$ cat src/rtl/traffic_controller_mealy_pkg.sv
// Shared types and constants for the two-road Mealy traffic controller:
// FSM state encoding, lamp codes and request masks.
package traffic_pkg;

    typedef enum logic [1:0] {
        MAIN_GREEN  = 2'd0,
        MAIN_YELLOW = 2'd1,
        SIDE_GREEN  = 2'd2,
        SIDE_YELLOW = 2'd3
    } state_e;

    localparam logic [1:0] LAMP_RED = 2'b00;
    localparam logic [1:0] LAMP_YEL = 2'b01;
    localparam logic [1:0] LAMP_GRN = 2'b10;

    localparam logic [1:0] REQ_NONE = 2'b00;
    localparam logic [1:0] REQ_SIDE = 2'b01;
    localparam logic [1:0] REQ_PED  = 2'b10;

    function automatic logic [3:0] packLamps(input logic [1:0] mainLamp, input logic [1:0] sideLamp);
        return {mainLamp, sideLamp};
    endfunction

endpackage

$ cat src/rtl/traffic_controller_mealy_if.sv
// Sensor/lamp bundle between the request sources and the controller.
// The master side drives tick and requests; the slave (controller) drives lamps.
interface traffic_controller_mealy_if;
    logic       en;
    logic [1:0] in;
    logic [3:0] o;

    modport master (output en, output in, input o);
    modport slave  (input en, input in, output o);
endinterface

$ cat src/rtl/traffic_controller_mealy_timer.sv
// Saturating phase timer: counts enabled cycles up to limit_i and holds there;
// done_o flags that the current phase has reached its terminal count.
module phase_timer
    import traffic_pkg::*;
#(
    parameter int TW = 3
) (
    input  logic          clk,
    input  logic          res_n,
    input  logic          clear_i,
    input  logic          en_i,
    input  logic [TW-1:0] limit_i,
    output logic          done_o
);

    logic [TW-1:0] count_q;
    logic [TW-1:0] count_d;

    always_comb begin
        count_d = count_q;
        if (clear_i) begin
            count_d = '0;
        end else if (en_i && (count_q != limit_i)) begin
            count_d = count_q + TW'(1);
        end
    end

    always_ff @(posedge clk) begin
        if (!res_n) begin
            count_q <= '0;
        end else begin
            count_q <= count_d;
        end
    end

    assign done_o = (count_q == limit_i);

endmodule

$ cat src/rtl/traffic_controller_mealy.sv
// Main/side traffic-light Mealy FSM: main rests on green, a request runs one
// yellow / side-green / yellow cycle, with early-yellow and gap-out decided combinationally.
module traffic_controller_mealy
    import traffic_pkg::*;
#(
    parameter int MIN_GREEN   = 4,
    parameter int YELLOW_TIME = 2,
    parameter int SIDE_MAX    = 6,
    parameter int TW          = 3
) (
    input  logic                       clk,
    input  logic                       res_n,
    traffic_controller_mealy_if.slave  bus
);

    localparam logic [TW-1:0] GREEN_LIM  = TW'(MIN_GREEN - 1);
    localparam logic [TW-1:0] YELLOW_LIM = TW'(YELLOW_TIME - 1);
    localparam logic [TW-1:0] SIDE_LIM   = TW'(SIDE_MAX - 1);

    state_e        state_q;
    state_e        state_d;
    logic [TW-1:0] limit;
    logic          timerDone;
    logic          req;
    logic          leaveGreen;
    logic          leaveSide;

    assign req        = |(bus.in & (REQ_SIDE | REQ_PED));
    assign leaveGreen = bus.en && req && timerDone;
    assign leaveSide  = bus.en && ((bus.in == REQ_NONE) || timerDone);

    always_comb begin
        case (state_q)
            MAIN_GREEN: limit = GREEN_LIM;
            SIDE_GREEN: limit = SIDE_LIM;
            default:    limit = YELLOW_LIM;
        endcase
    end

    // Timer restarts whenever the FSM is about to change phase.
    phase_timer #(.TW(TW)) u_timer (
        .clk     (clk),
        .res_n   (res_n),
        .clear_i (state_d != state_q),
        .en_i    (bus.en),
        .limit_i (limit),
        .done_o  (timerDone)
    );

    always_ff @(posedge clk) begin
        if (!res_n) begin
            state_q <= MAIN_GREEN;
        end else begin
            state_q <= state_d;
        end
    end

    always_comb begin
        state_d = state_q;
        case (state_q)
            MAIN_GREEN:  if (leaveGreen)             state_d = MAIN_YELLOW;
            MAIN_YELLOW: if (bus.en && timerDone)    state_d = SIDE_GREEN;
            SIDE_GREEN:  if (leaveSide)              state_d = SIDE_YELLOW;
            SIDE_YELLOW: if (bus.en && timerDone)    state_d = MAIN_GREEN;
            default:                                 state_d = MAIN_GREEN;
        endcase
    end

    // Mealy yellow terms are suppressed during reset so lamps follow the state alone.
    always_comb begin
        bus.o = packLamps(LAMP_GRN, LAMP_RED);
        case (state_q)
            MAIN_GREEN:  bus.o = (res_n && leaveGreen) ? packLamps(LAMP_YEL, LAMP_RED)
                                                       : packLamps(LAMP_GRN, LAMP_RED);
            MAIN_YELLOW: bus.o = packLamps(LAMP_YEL, LAMP_RED);
            SIDE_GREEN:  bus.o = (res_n && leaveSide)  ? packLamps(LAMP_RED, LAMP_YEL)
                                                       : packLamps(LAMP_RED, LAMP_GRN);
            SIDE_YELLOW: bus.o = packLamps(LAMP_RED, LAMP_YEL);
            default:     bus.o = packLamps(LAMP_GRN, LAMP_RED);
        endcase
    end

endmodule

$ cat src/flat_wrapper.sv
// flat-port wrapper written by rule: the top's interface ports become plain ports
module traffic_controller_mealy_flat import traffic_pkg::*;
#(
    parameter int MIN_GREEN   = 4,
    parameter int YELLOW_TIME = 2,
    parameter int SIDE_MAX    = 6,
    parameter int TW          = 3
)
  (clk, res_n, bus_en, bus_in, bus_o);
  traffic_controller_mealy_if bus_i ();
  input  logic clk;
  input  logic res_n;
  input wire logic [$bits(bus_i.en)-1:0] bus_en;
  input wire logic [$bits(bus_i.in)-1:0] bus_in;
  output wire logic [$bits(bus_i.o)-1:0] bus_o;
  assign bus_i.en = bus_en;
  assign bus_i.in = bus_in;
  assign bus_o = bus_i.o;
  traffic_controller_mealy #(.MIN_GREEN(MIN_GREEN), .YELLOW_TIME(YELLOW_TIME), .SIDE_MAX(SIDE_MAX), .TW(TW)) u_core (.clk(clk), .res_n(res_n), .bus(bus_i));
endmodule
$ cat config.mk
export PLATFORM = asap7
export DESIGN_NAME = traffic_controller_mealy_flat
export DESIGN_NICKNAME = d
export VERILOG_FILES = /design/src/rtl/traffic_controller_mealy_pkg.sv /design/src/rtl/traffic_controller_mealy_if.sv /design/src/rtl/traffic_controller_mealy_timer.sv /design/src/rtl/traffic_controller_mealy.sv /design/src/flat_wrapper.sv
export SDC_FILE = /design/constraint.sdc
export NUM_CORES = 1
export LEC_CHECK = 0
export BUFFER_PORTS_ARGS = -buffer_cell BUFx2_ASAP7_75t_R
export CELL_PAD_IN_SITES_DETAIL_PLACEMENT = 1
export CELL_PAD_IN_SITES_GLOBAL_PLACEMENT = 2
export CORE_UTILIZATION = 29
export CORNER = TC
export CTS_CLUSTER_SIZE = 16
export DETAILED_ROUTE_END_ITERATION = 12
export PLACE_DENSITY_LB_ADDON = 0.1
export SLEW_MARGIN = 20
export SYNTH_ARGS = -nofsm -noshare
export SYNTH_HDL_FRONTEND = slang
export SYNTH_SLANG_ARGS = --single-unit
$ cat constraint.sdc
# times in ps, capacitances in fF
create_clock -name clk -period 215 [get_ports clk]
set_input_delay 21.5 -clock clk [delete_from_list [all_inputs] [get_ports clk]]
set_output_delay 21.5 -clock clk [all_outputs]
set_load 2 [all_outputs]
Word-level counts from Yosys, hierarchy flattened
Cells that the tools add are included.

operators by class
  equal/unequal tests = 6
  reduce and logical (&&, ||, !) cells = 12
  bitwise gates (word level) = 1
  mux-type cells = 9
  add/sub/neg operators = 1

operator list
  kind                                                  number
  case mux 4 bit (4 select lines)                       1
  two-way mux 2 bit                                     5
  case mux 2 bit (4 select lines)                       1
  logical AND 1 bit                                     7
  case mux 3 bit (2 select lines)                       1
  equality test 2 bit (second input constant)           2
  zero test 2 bit                                       2
  two-way mux 4 bit                                     1
  OR reduction 2 bit                                    2
  adder 3 x 1 -> 3 bit (second input constant)          1
  equality test 3 bit                                   1
  != test 3 bit                                         1
  equality test 2 x 1 -> 1 bit (second input constant)  1
  != test 2 bit                                         1
  logical OR 1 bit                                      1
  inverter 1 bit                                        1

word-level totals
  output and inout bits = 4
  register bits after elaboration = 5
  word-level logic and storage cells = 31
  input bits = 5

Depth between registers and ports, before layout
Gate-level depths: netlist of run 1.

  word-level depth = 9
  depth in mapped cells = 5
  gate-level depth less buffers = 4

Hierarchy
Synthesis of run 1 repeated with hierarchy kept, for this count alone.

unflattened totals
  cells, all modules = 51
  area, all modules = 6.109 µm²

by module, submodules not included
  module                    sequential area each (µm²)  cells each  area an instance (µm²)  instances
  phase_timer               0.875                       24          3.091                   1
  traffic_controller_mealy  0.583                       27          3.018                   1

Worst setup path before layout of run 1
OpenSTA, ideal clock, no wires.

  path kind = register to register
  start = reg u_core.u_timer.count_q[1]
  end = reg u_core.u_timer.count_q[0]
  buffers on the path = 0
  period minus slack after synthesis = 211.8 ps
  setup slack = 3.2 ps
  stages on the path, launching flop included = 5
  setup time = 20.5 ps
  data required time = 194.5 ps
  arrival time = 191.3 ps
  path through = DFFHQNx1 -> AND2x4 -> AO32x2 -> OAI21x1 -> AND4x2

between the ends
  word-level cells in the longest chain between the ends = 7
  elaborated cells between the ends (all ways) = 14
  classes of those cells = 3 x eq/ne; 5 x mux; 6 x reduce/logical

RTL lines
  what                             RTL line                              source
  start, declared                  traffic_controller_mealy_timer.sv:16  logic [TW-1:0] count_q;
  start signal, assigned           traffic_controller_mealy_timer.sv:32  count_q <= count_d;
  equality test 3 bit              traffic_controller_mealy_timer.sv:36  assign done_o = (count_q == limit_i);
  logical OR 1 bit                 traffic_controller_mealy.sv:30        assign leaveSide = bus.en && ((bus.in == REQ_NONE) || timerDone);
  logical AND 1 bit                traffic_controller_mealy.sv:30
  two-way mux 2 bit                traffic_controller_mealy.sv:63        SIDE_GREEN: if (leaveSide) state_d = SIDE_YELLOW;
  case mux 2 bit (4 select lines)  traffic_controller_mealy.sv:60        case (state_q)
  != test 2 bit                    traffic_controller_mealy.sv:44        .clear_i (state_d != state_q),
  OR reduction 2 bit (no line)     n/a

Several ways; a longest one is shown, not always the timed one.
A chain may end at the register's enable or synchronous reset.

Worst setup path in the final report of run 1
  start = reg u_core.state_q[0]
  end = out bus_o[2]

between the ends
  word-level cells in the longest chain between the ends = 7
  elaborated cells between the ends (all ways) = 10
  classes of those cells = 4 x eq/ne; 3 x mux; 3 x reduce/logical

RTL lines
  what                                                    RTL line                                                        source
  start, declared                                         traffic_controller_mealy.sv:20                                  state_e state_q;
  start signal, assigned                                  traffic_controller_mealy.sv:54                                  state_q <= state_d;
  equality test 2 bit or zero test 2 bit (tied branches)  traffic_controller_mealy.sv:33, traffic_controller_mealy.sv:72
  case mux 3 bit (2 select lines)                         traffic_controller_mealy.sv:33                                  case (state_q)
  equality test 3 bit                                     traffic_controller_mealy_timer.sv:36
  logical AND 1 bit                                       traffic_controller_mealy.sv:29                                  assign leaveGreen = bus.en && req && timerDone;
  logical AND 1 bit                                       traffic_controller_mealy.sv:73                                  MAIN_GREEN: bus.o = (res_n && leaveGreen) ? packLamps(LAMP_YEL, LAMP_RED)
  two-way mux 4 bit                                       traffic_controller_mealy.sv:73
  case mux 4 bit (4 select lines) (*)                     traffic_controller_mealy.sv:72                                  case (state_q)
  end, declared                                           flat_wrapper.sv:15                                              output wire logic [$bits(bus_i.o)-1:0] bus_o;

Every way passes the cells marked *; elsewhere a longest branch is shown, timed or not.

==> summary.txt, run 1 <==
Status
  • Status: finished, violations left
  • Failing checks: setup timing

Yosys
  • Sequential area share after synthesis: 24.0%
  • XOR/XNOR share of the synthesized area: 2.64%
  • Cell Area, Synth: 6.07 µm²
  • Number of synthesized register bits: 5
  • Unique masters post-synth: 21
  • Synth Area per Inst: 0.114 µm²
  • Top_reg_cell synth: DFFHQNx1
  • Synth top cells by count: INVx1, OA21x2, AND4x1, DFFHQNx1, NAND2x1
  • Synth top area cells: DFFHQNx1, OA21x2, AND4x1
  • Largest family of logic cells by synthesized area: simple AND/OR/NAND/NOR gates
  • Synth Instances: 53
  • Post-synthesis simple-gate area fraction: 39.7%
  • Cell with the most instances after synthesis: INVx1
  • Leading area contributor after synthesis: DFFHQNx1
  • Net count after synthesis: 58
  • Fraction of registers with async set or reset after synthesis: 0%
  • Post-synthesis compound-gate area fraction: 23.8%
  • Yosys top cell area share: 24.0%
  • Yosys warns: 1
  • Adder-cell share of the synthesized area: 0%

Worst setup path
  • Critical path launch point type: flip-flop
  • Critical Path End Type: primary output
  • Critical Path AT: 242 ps
  • WS Path Type: flip-flop to primary output
  • Crit-path max FO: 5
  • Critical Path RT: 194 ps

Timing
  • Max frequency: 3.79 GHz
  • Fin. Hold Viols: 0
  • Slew Limit Fails: 0
  • Minimum clock period: 264 ps
  • Final setup viols: 8
  • Worst setup margin: -48.7 ps
  • TNS Setup: -182 ps
  • Final worst-path cycle share: 123%
  • RSZ-0062 raised after global routing: true
  • Final Skew: 1.39 ps
  • Normalized max-slew margin: 84.6%
  • Slew at the pin closest to its max-slew limit: 49.4 ps
  • Final hold slack: 11.2 ps

Cells and area
  • Cell area after layout: 8.95 µm²
  • Nets@finish: 84
  • Final Non-Filler Cells: 110
  • Diodes inserted: 0
  • Area Overhead vs Synth: 47.6%
  • Seq. cell area: 1.46 µm²
  • Layout fillers: 146
  • Area of the multi-input gates: 4.01 µm²
  • Share of cells above drive strength 1: 55.1%

Die
  • Die Wd: 6.57 µm
  • IO Pins: 9
  • Die area: 43.2 µm²
  • Initial Utilization: 31.0%
  • Die extent in y: 6.57 µm
  • Row cnt: 16
  • CORE AREA: 19.6 µm²

Placed design
  • Final HPWL DP: 119 µm
  • # port buffers: 8
  • Placed cells: 104
  • Cell Area, Placed: 8.43 µm²
  • Final RePlAce weighted congestion: 0.474

Clock network
  • H-tree depth: 1
  • CTS Hold Bufs: 0
  • CTS buffer count: 3
  • CTS Root Buffer Type: BUFx2
  • Clock Latency Late Sink: 36 ps
  • CTS sink count: 5
  • CTS tree: built
  • CTS clk-pin slew, worst paths: 12 ps
  • Buffer depth of the longest clock path: 2

Global route
  • Gr usage total: 4.80%
  • Largest net degree at the start of global routing: 8
  • Vias in the first global route: 587
  • Grt total ovfl: 0
  • First-pass GRT wire length: 257 µm

Routing
  • Number of detailed-route iterations in the first pass: 3
  • DR DRC count: 0
  • 1st-iter DRT viols: 5
  • Vias per std cell: 5.42
  • Total Wirelength: 146 µm
  • Drt wl/cell: 1.33 µm
  • Detail Route Antenna Nets: 0
  • Routed via count: 596

Flow run
  • Max Cap Viol: 0

Worst hold path
  • Min-delay worst type: input pin to flip-flop

Power and ir drop
  • Tot Pwr: 0.0000789 W
  • Maximum vdd drop: 0.00320 V
  • Lkg Pwr: 10.0 nW
  • Cell Pwr Density: 8820 nW/µm²
-- final cells by class --
type	instances	area share (%)
multi-input combinational	39	44.8
timing repair buffer	23	21.8
sequential	5	16.3
tap	32	10.4
inverter	7	3.42
clock buffer	4	3.26
-- power breakdown --
| group | leakage (nW) | total (W) | switching (W) | internal, W |
|---|---|---|---|---|
| clock | 0.273 | 0.0000303 | 0.0000116 | 0.0000186 |
| sequential | 1.11 | 0.0000301 | 0.000000851 | 0.0000292 |
| combinational | 8.63 | 0.0000186 | 0.00000876 | 0.00000981 |
| total | 10.0 | 0.0000789 | 0.0000213 | 0.0000577 |
-- layout by cell type, fill, tap and decap left out --
cell	count
BUFx3	19
BUFx2	8
INVx1	7
OA21x2	6
NAND2x1	5
AND4x1	5
DFFHQNx1	5
AND3x1	3
NOR2x1	2
OAI21x1	2
AOI21x1	2
AND2x2	2
OA211x2	2
OR3x1	2
AND3x2	1
AND2x4	1
AO32x2	1
OR2x2	1
OR4x1	1
OR5x1	1
XNOR2x2	1
AND4x2	1
-- worst paths after layout --
check	endpoint	from	cells past startpoint	slack, ps
setup / recovery	bus_o[2]	u_core.state_q[0]	5	-49
hold / removal	u_core.state_q[0]	res_n	3	11
setup reg to reg	u_core.u_timer.count_q[0]	u_core.state_q[0]	5	-11
hold reg to reg	u_core.u_timer.count_q[0]	u_core.u_timer.count_q[0]	3	85
-- stage by stage --
stage,util [%],worst slack [ps]
after floorplan,-,3.18
after global placement,43.0,-17.1
after detailed placement,43.0,-18.6
after CTS,45.7,-52.1
after global routing,45.7,-59.5
final,45.7,-48.7
-- logic make-up (layout without fill, tap and decap cells) --
| logic type | Yosys count | in the layout |
|---|---|---|
| AO/OA/AOI/OAI | 13 | 13 |
| XOR/XNOR | 1 | 1 |
| buffers and inverters | 9 | 34 |
| flip-flops | 5 | 5 |
| AND/OR/NAND/NOR | 25 | 25 |
-- critical path, cell delays in order, from the launching register on --
cell and delay, ps:
DFFHQNx1 67, AND3x1 28, AO32x2 40, OA21x2 28
OA21x2 24, BUFx3 19
-- layer usage --
metal / wire [µm] / vias up / GRT usage, %
M1: - / 239 / -
M2: 56 / 321 / 9.96
M3: 72 / 31 / 9.06
M4: 13 / 5 / 3.07
M5: 4 / 0 / 1.42
M6: 0 / 0 / 0
M7: 0 / - / 0
-- timing repair --
item                       4_1_cts  5_1_grt
pin swaps                        6        8
setup endpoints to repair        7        9
resized for setup                4        0
hold endpoints to repair         0        0
setup buffers                    2        1
-- state kept, by name, indices dropped and copies added, names as in the netlist --
signal                  flops
u_core.state_q              2
u_core.u_timer.count_q      3
Power figures use the tool's default switching activity.
==> run 2: changes to the inputs <==
--- a/config.mk
+++ b/config.mk
@@ -5,14 +5,16 @@
 export SDC_FILE = /design/constraint.sdc
 export NUM_CORES = 1
 export LEC_CHECK = 0
+export ABC_AREA = 1
 export BUFFER_PORTS_ARGS = -buffer_cell BUFx2_ASAP7_75t_R
 export CELL_PAD_IN_SITES_DETAIL_PLACEMENT = 1
 export CELL_PAD_IN_SITES_GLOBAL_PLACEMENT = 2
-export CORE_UTILIZATION = 29
+export CORE_UTILIZATION = 32
 export CORNER = TC
 export CTS_CLUSTER_SIZE = 16
 export DETAILED_ROUTE_END_ITERATION = 12
 export PLACE_DENSITY_LB_ADDON = 0.1
+export SKIP_LAST_GASP = 1
 export SLEW_MARGIN = 20
 export SYNTH_ARGS = -nofsm -noshare
 export SYNTH_HDL_FRONTEND = slang
==> run 2 against run 1 <==
Net effect: the run still ends with setup timing unresolved; area after synthesis rose by 30%; fmax down 3.5%; global-route usage decreased by 0.67 points; clock-buffer cell count stayed put; combinational power up 20%; design area is 30% higher; via count fell by 3.5%; clock skew hardly changed; core utilization rose by 3.0 points; clock power decreased by 2%; critical endpoint is now bus_o[3]; largest cell class unchanged; largest power group is now sequential cells.
==> summary.txt, run 2 <==
Status
  • Status: finished, violations left (unchanged)
  • Failing checks: setup timing (unchanged)

Yosys
  • Number of synthesized register bits: 5 (unchanged)
  • Net count after synthesis: 66 (was 58)
  • Unique masters post-synth: 23 (was 21)
  • Yosys top cell area share: 18.5% (was 24.0%)
  • Synth top area cells: DFFHQNx1, NAND3x1, NOR2x1 (was DFFHQNx1, OA21x2, AND4x1)
  • Top_reg_cell synth: DFFHQNx1 (unchanged)
  • Synth Instances: 61 (was 53)
  • Sequential area share after synthesis: 18.5% (was 24.0%)
  • Yosys warns: 1 (unchanged)
  • Cell with the most instances after synthesis: INVx1 (unchanged)
  • Leading area contributor after synthesis: DFFHQNx1 (unchanged)
  • Cell Area, Synth: 7.90 µm² (was 6.07 µm²)
  • Synth Area per Inst: 0.130 µm² (was 0.114 µm²)
  • Synth top cells by count: INVx1, NOR2x1, AOI21x1, DFFHQNx1 (was INVx1, OA21x2, AND4x1, DFFHQNx1, NAND2x1)
  • Fraction of registers with async set or reset after synthesis: 0% (unchanged)

Power and ir drop
  • Lkg Pwr: 14.0 nW (was 10.0 nW)
  • Tot Pwr: 0.0000826 W (was 0.0000789 W)
  • Maximum vdd drop: 0.00216 V (was 0.00320 V)
  • Cell Pwr Density: 7100 nW/µm² (was 8820 nW/µm²)

Timing
  • Normalized max-slew margin: 83.9% (was 84.6%)
  • Max frequency: 3.66 GHz (was 3.79 GHz)
  • Final worst-path cycle share: 127% (was 123%)
  • Fin. Hold Viols: 0 (unchanged)
  • RSZ-0062 raised after global routing: true (unchanged)
  • Final Skew: 1.39 ps (about the same)
  • Minimum clock period: 273 ps (was 264 ps)
  • Worst setup margin: -58.3 ps (was -48.7 ps)
  • Final setup viols: 9 (was 8)
  • Slew at the pin closest to its max-slew limit: 51.5 ps (was 49.4 ps)
  • TNS Setup: -373 ps (was -182 ps)
  • Slew Limit Fails: 0 (unchanged)

Worst setup path
  • Crit-path max FO: 3 (was 5)
  • Critical Path End Type: primary output (unchanged)
  • Critical Path RT: 194 ps (about the same)
  • Critical path launch point type: flip-flop (unchanged)
  • WS Path Type: flip-flop to primary output (unchanged)
  • Critical Path AT: 252 ps (was 242 ps)

Cells and area
  • Nets@finish: 100 (was 84)
  • Cell area after layout: 11.6 µm² (was 8.95 µm²)
  • Biggest regs: u_core.u_timer.count_q: 3 flops, u_core.state_q: 2 flops (unchanged)
  • Reg with most FFs: u_core.u_timer.count_q (unchanged)
  • Diodes inserted: 0 (unchanged)
  • Area Overhead vs Synth: 47.1% (was 47.6%)
  • Share of cells above drive strength 1: 55.3% (was 55.1%)
  • Commonest non-fill, non-tap cells in the layout: BUFx3, BUFx2, INVx1, NOR2x1 (was BUFx3, BUFx2, INVx1)
  • Most common cell after layout, fill and taps aside: BUFx3 (unchanged)
  • Largest register FFs: 3 (unchanged)
  • Layout fillers: 186 (was 146)

Routing
  • 1st-iter DRT viols: 12 (was 5)
  • Vias per std cell: 4.42 (was 5.42)
  • DR WL M4: 3 µm (was 13 µm)
  • Total Wirelength: 143 µm (was 146 µm)
  • WL M2: 61 µm (was 56 µm)
  • Drt wl/cell: 1.10 µm (was 1.33 µm)
  • DR DRC count: 0 (unchanged)
  • M3 WL: 72 µm (unchanged)
  • Top sig layer: M5 (unchanged)
  • Routed via count: 575 (was 596)
  • Detail Route Antenna Nets: 0 (unchanged)
  • Number of detailed-route iterations in the first pass: 2 (was 3)

Flow run
  • Max Cap Viol: 0 (unchanged)

Die
  • Die extent in y: 6.97 µm (was 6.57 µm)
  • IO Pins: 9 (unchanged)
  • CORE AREA: 23.9 µm² (was 19.6 µm²)
  • Die area: 48.6 µm² (was 43.2 µm²)
  • Die Wd: 6.97 µm (was 6.57 µm)
  • Initial Utilization: 33.1% (was 31.0%)
  • Row cnt: 18 (was 16)

Global route
  • Gr usage total: 4.12% (was 4.80%)
  • First-pass GRT wire length: 256 µm (was 257 µm)
  • Largest net degree at the start of global routing: 5 (was 8)
  • Vias in the first global route: 621 (was 587)
  • Grt total ovfl: 0 (unchanged)

Clock network
  • CTS clk-pin slew, worst paths: 12 ps (about the same)
  • CTS tree: built (unchanged)
  • Clock Latency Late Sink: 35 ps (was 36 ps)
  • Buffer depth of the longest clock path: 2 (unchanged)
  • H-tree depth: 1 (unchanged)
  • CTS sink count: 5 (unchanged)
  • CTS Root Buffer Type: BUFx2 (unchanged)
  • CTS buffer count: 3 (unchanged)

Placed design
  • Final HPWL DP: 125 µm (was 119 µm)
  • Pre-CTS setup slack: -41.9 ps (was -18.6 ps)
  • # port buffers: 8 (unchanged)
  • Final RePlAce weighted congestion: 0.481 (was 0.474)
  • Cell Area, Placed: 10.7 µm² (was 8.43 µm²)

Worst hold path
  • Min-delay worst type: input pin to flip-flop (unchanged)
==> run 2: cell count changes in the layout (fill, tap and decap cells not counted), sizes merged, moves of 3 or more <==
cell   delta
OA21      -4
INV       +3
NOR2      +7
BUF       +8
AND4      -6
AND3      -3
AO21      +4
NAND3     +4
XOR2      +3
AOI21     +3
==> run 2: critical path, stage by stage, from the launching register on <==
cell      delay (ps)
DFFHQNx1          61
BUFx6f            26
NOR2x2            11
OA21x2            24
NAND3x1           15
OR3x1             36
AND2x2            22
BUFx2             21
==> run 2: logic make-up after synthesis <==
family                    share of synthesized area [%]
and+or+nand+nor                                    40.4
AOI/OAI and AO/OA                                  20.5
buffers and inverters                              14.2
DFF                                                18.5
xor gates and xnor gates                           6.46
==> run 2: path summary, 6_finish.rpt <==
kind / from / end / cells past startpoint / slack, ps
worst min-delay path: res_n / u_core.state_q[1] / 2 / 5
worst max register to register: u_core.state_q[1] / u_core.state_q[1] / 9 / -34
worst min register to register: u_core.u_timer.count_q[0] / u_core.u_timer.count_q[0] / 3 / 91
worst max-delay path: u_core.state_q[1] / bus_o[3] / 7 / -58
==> run 2: cell type report <==
class | instances | area (µm²) | share of cell area [%]
Multi-Input combinational cell | 44 | 5.32 | 45.8
Timing Repair Buffer | 31 | 2.84 | 24.5
Sequential cell | 5 | 1.46 | 12.5
Tap cell | 36 | 1.05 | 9.03
Inverter | 10 | 0.656 | 5.65
Clock buffer | 4 | 0.292 | 2.51
==> run 2: per-layer routing <==
metal,vias to the layer above,GRT usage [%]
M7,-,0
M4,10,1.02
M5,0,2.17
M3,11,7.96
M2,298,8.99
M6,0,0
M1,256,-
==> run 2: per-stage QoR <==
stage	util [%]	hold WS, ps	instances
after global routing	48.7	3.46	130
final	48.7	4.91	130
after detailed placement	44.8	43.7	121
after CTS	48.5	4.56	130
after global placement	44.8	43.1	121
after floorplan	-	24.1	61
==> run 2: timing repair <==
item,4_1_cts,5_1_grt
gates cloned,0,0
hold buffers,0,0
resized for setup,3,1
endpoints found under the setup margin,9,9
setup buffers,5,0
pin swaps,6,5
==> run 2: report_power, final <==
group / internal (W) / switching, W
clock network: 0.0000186 / 0.0000111
registers: 0.0000294 / 0.00000112
logic: 0.0000109 / 0.0000115
==> run 3: changes to the inputs <==
--- a/config.mk
+++ b/config.mk
@@ -9,7 +9,7 @@
 export BUFFER_PORTS_ARGS = -buffer_cell BUFx2_ASAP7_75t_R
 export CELL_PAD_IN_SITES_DETAIL_PLACEMENT = 1
 export CELL_PAD_IN_SITES_GLOBAL_PLACEMENT = 2
-export CORE_UTILIZATION = 32
+export CORE_UTILIZATION = 36
 export CORNER = TC
 export CTS_CLUSTER_SIZE = 16
 export DETAILED_ROUTE_END_ITERATION = 12
==> constraint.sdc (replaced) <==
# times in ps, capacitances in fF
create_clock -name clk -period 289 [get_ports clk]
set_input_delay 28.9 -clock clk [delete_from_list [all_inputs] [get_ports clk]]
set_output_delay 28.9 -clock clk [all_outputs]
set_load 2 [all_outputs]
==> run 3 against run 2 <==
Net effect: the flow now finishes without violations; clock skew up 0.20 ps; worst hold slack improved by 7.0 ps; sequential share of layout area up 1.4 points; non-clock buffer count fell by 10; register-to-register slack improved by 58 ps; largest cell class unchanged; largest power group unchanged.
==> summary.txt, run 3 (synthesis gave the netlist of run 2 again) <==
Timing
  • Final worst-path cycle share: 99.9%
  • Max frequency: 3.46 GHz
  • Minimum clock period: 289 ps
  • Final setup viols: 0 (was 9)
  • Final hold slack: 11.9 ps (was 4.91 ps)
  • Slew at the pin closest to its max-slew limit: 55.5 ps (was 51.5 ps)
  • Final Skew: 1.58 ps (was 1.39 ps)
  • RSZ-0062 raised after global routing: true (unchanged)
  • Slew Limit Fails: 0 (unchanged)
  • Normalized max-slew margin: 82.7% (was 83.9%)
  • Fin. Hold Viols: 0 (unchanged)

Cells and area
  • Most common cell after layout, fill and taps aside: BUFx3 (unchanged)
  • Commonest non-fill, non-tap cells in the layout: BUFx3, INVx1, BUFx2 (was BUFx3, BUFx2, INVx1, NOR2x1)
  • Nets@finish: 90 (was 100)
  • Largest register FFs: 3 (unchanged)
  • Biggest regs: u_core.u_timer.count_q: 3 flops, u_core.state_q: 2 flops (unchanged)
  • Share of cells above drive strength 1: 48.8% (was 55.3%)
  • Diodes inserted: 0 (unchanged)
  • Area Overhead vs Synth: 32.1% (was 47.1%)
  • Reg with most FFs: u_core.u_timer.count_q (unchanged)
  • Final core utilization: 49.0% (was 48.7%)

Clock network
  • Buffer depth of the longest clock path: 2 (unchanged)
  • CTS sink count: 5 (unchanged)
  • CTS Root Buffer Type: BUFx2 (unchanged)
  • CTS Hold Bufs: 0 (unchanged)
  • H-tree depth: 1 (unchanged)
  • CTS buffer count: 3 (unchanged)
  • CTS clk-pin slew, worst paths: 12 ps (about the same)
  • Clock Latency Late Sink: 36 ps (was 35 ps)
  • CTS tree: built (unchanged)

Routing
  • DR DRC count: 0 (unchanged)
  • Vias per std cell: 4.48 (was 4.42)
  • Routed via count: 529 (was 575)
  • Number of detailed-route iterations in the first pass: 2 (unchanged)
  • Detail Route Antenna Nets: 0 (unchanged)
  • Drt wl/cell: 1.16 µm (was 1.10 µm)
  • Total Wirelength: 137 µm (was 143 µm)
  • 1st-iter DRT viols: 2 (was 12)

Worst setup path
  • Critical Path RT: 260 ps (was 194 ps)
  • WS Path Type: flip-flop to primary output (unchanged)
  • CP max stage cell: DFFHQNx1 (unchanged)
  • Reg2reg setup slack: 23 ps (was -34 ps)
  • Worst-path cell chain: AND2x4 > NAND2x2 > OAI21x1 > NAND3x1 > AO21x1 > AND2x2 > BUFx3 (was BUFx6f > NOR2x2 > OA21x2 > NAND3x1 > OR3x1 > AND2x2 > BUFx2)
  • Critical Path AT: 260 ps (was 252 ps)
  • Critical path launch point type: flip-flop (unchanged)
  • Crit-path max cell delay: 70 ps (was 61 ps)
  • Crit-path max FO: 4 (was 3)
  • Critical Path End Type: primary output (unchanged)

Global route
  • Vias in the first global route: 608 (was 621)
  • Grt total ovfl: 0 (unchanged)
  • Largest net degree at the start of global routing: 6 (was 5)
  • Gr usage total: 4.68% (was 4.12%)
  • First-pass GRT wire length: 252 µm (was 256 µm)

Flow run
  • Max Cap Viol: 0 (unchanged)

Power and ir drop
  • Cell Pwr Density: 5770 nW/µm² (was 7100 nW/µm²)
  • Lkg Pwr: 11.3 nW (was 14.0 nW)
  • Maximum vdd drop: 0.00146 V (was 0.00216 V)

Die
  • Row cnt: 17 (was 18)
  • CORE AREA: 21.3 µm² (was 23.9 µm²)
  • Die area: 44.7 µm² (was 48.6 µm²)
  • Die extent in y: 6.69 µm (was 6.97 µm)
  • IO Pins: 9 (unchanged)
  • Die Wd: 6.69 µm (was 6.97 µm)
  • Initial Utilization: 37.1% (was 33.1%)

Status
  • Status: complete, no violations (was finished, violations left)

Placed design
  • Final HPWL DP: 118 µm (was 125 µm)
  • # port buffers: 8 (unchanged)
  • Final RePlAce weighted congestion: 0.481 (about the same)

Worst hold path
  • Min-delay worst type: input pin to flip-flop (unchanged)
run 3: changes by cell type in the layout (fill, tap and decap cells not counted), sizes merged:
cell	before	now
BUF	35	25
run 3: layout make-up:
type / instances / area, µm²
Clock buffer: 4 / 0.292
Fill cell: 161 / 10.9
Inverter: 10 / 0.598
Multi-Input combinational cell: 44 / 5.32
Sequential cell: 5 / 1.46
Tap cell: 34 / 0.991
Timing Repair Buffer: 21 / 1.78
run 3: worst max-delay path: cells and delay by family (launching register included):
kind / cells / cell delay (ps)
buffers and inverters: 1 / 18
AO/OA/AOI/OAI: 2 / 44
flip-flops: 1 / 70
AND/OR/NAND/NOR: 4 / 91
run 3: path summary, 6_finish.rpt:
| path | from | endpoint | cells past startpoint |
|---|---|---|---|
| worst max register to register | u_core.state_q[1] | u_core.u_timer.count_q[0] | 9 |
| worst max-delay path | u_core.state_q[0] | bus_o[1] | 7 |
| worst min register to register | u_core.u_timer.count_q[0] | u_core.u_timer.count_q[0] | 2 |
| worst min-delay path | res_n | u_core.state_q[1] | 2 |
run 3: power by group:
group          switching [W]  leakage [nW]   total, W  internal [W]
Combinational     0.00000800          9.96  0.0000149    0.00000691
Clock             0.00000857         0.273  0.0000224     0.0000138
Sequential        0.00000109          1.11  0.0000230     0.0000219
run 3: layer usage:
metal,vias up,GRT usage [%],wire (µm)
M7,-,0,0
M6,0,0,0
M5,0,2.89,7
M4,10,1.55,7
M3,18,8.93,65
M2,267,9.63,56
M1,234,-,-
run 3: what timing repair did:
item / CTS / global route
resized for setup: 2 / 2
pin swaps: 6 / 3
setup buffers: 8 / 0
hold endpoints to repair: 0 / 0
setup endpoints to repair: 4 / 4
run 3: per-stage QoR:
step / TNS, ps / std cells / total power (W) / setup slack, ps / cell area [µm²]
6_report: 0 / 118 / 0.0000603 / 0.303 / 10.4
3_3_place_gp: 0 / 106 / 0.0000370 / 24.1 / 9.39
5_1_grt: -14.8 / 118 / 0.0000622 / -7.25 / 10.4
3_5_place_dp: 0 / 106 / 0.0000370 / 23.1 / 9.39
2_1_floorplan: 0 / 61 / 0.0000343 / 49.0 / 7.90
4_1_cts: -1.46 / 118 / 0.0000606 / -1.46 / 10.4
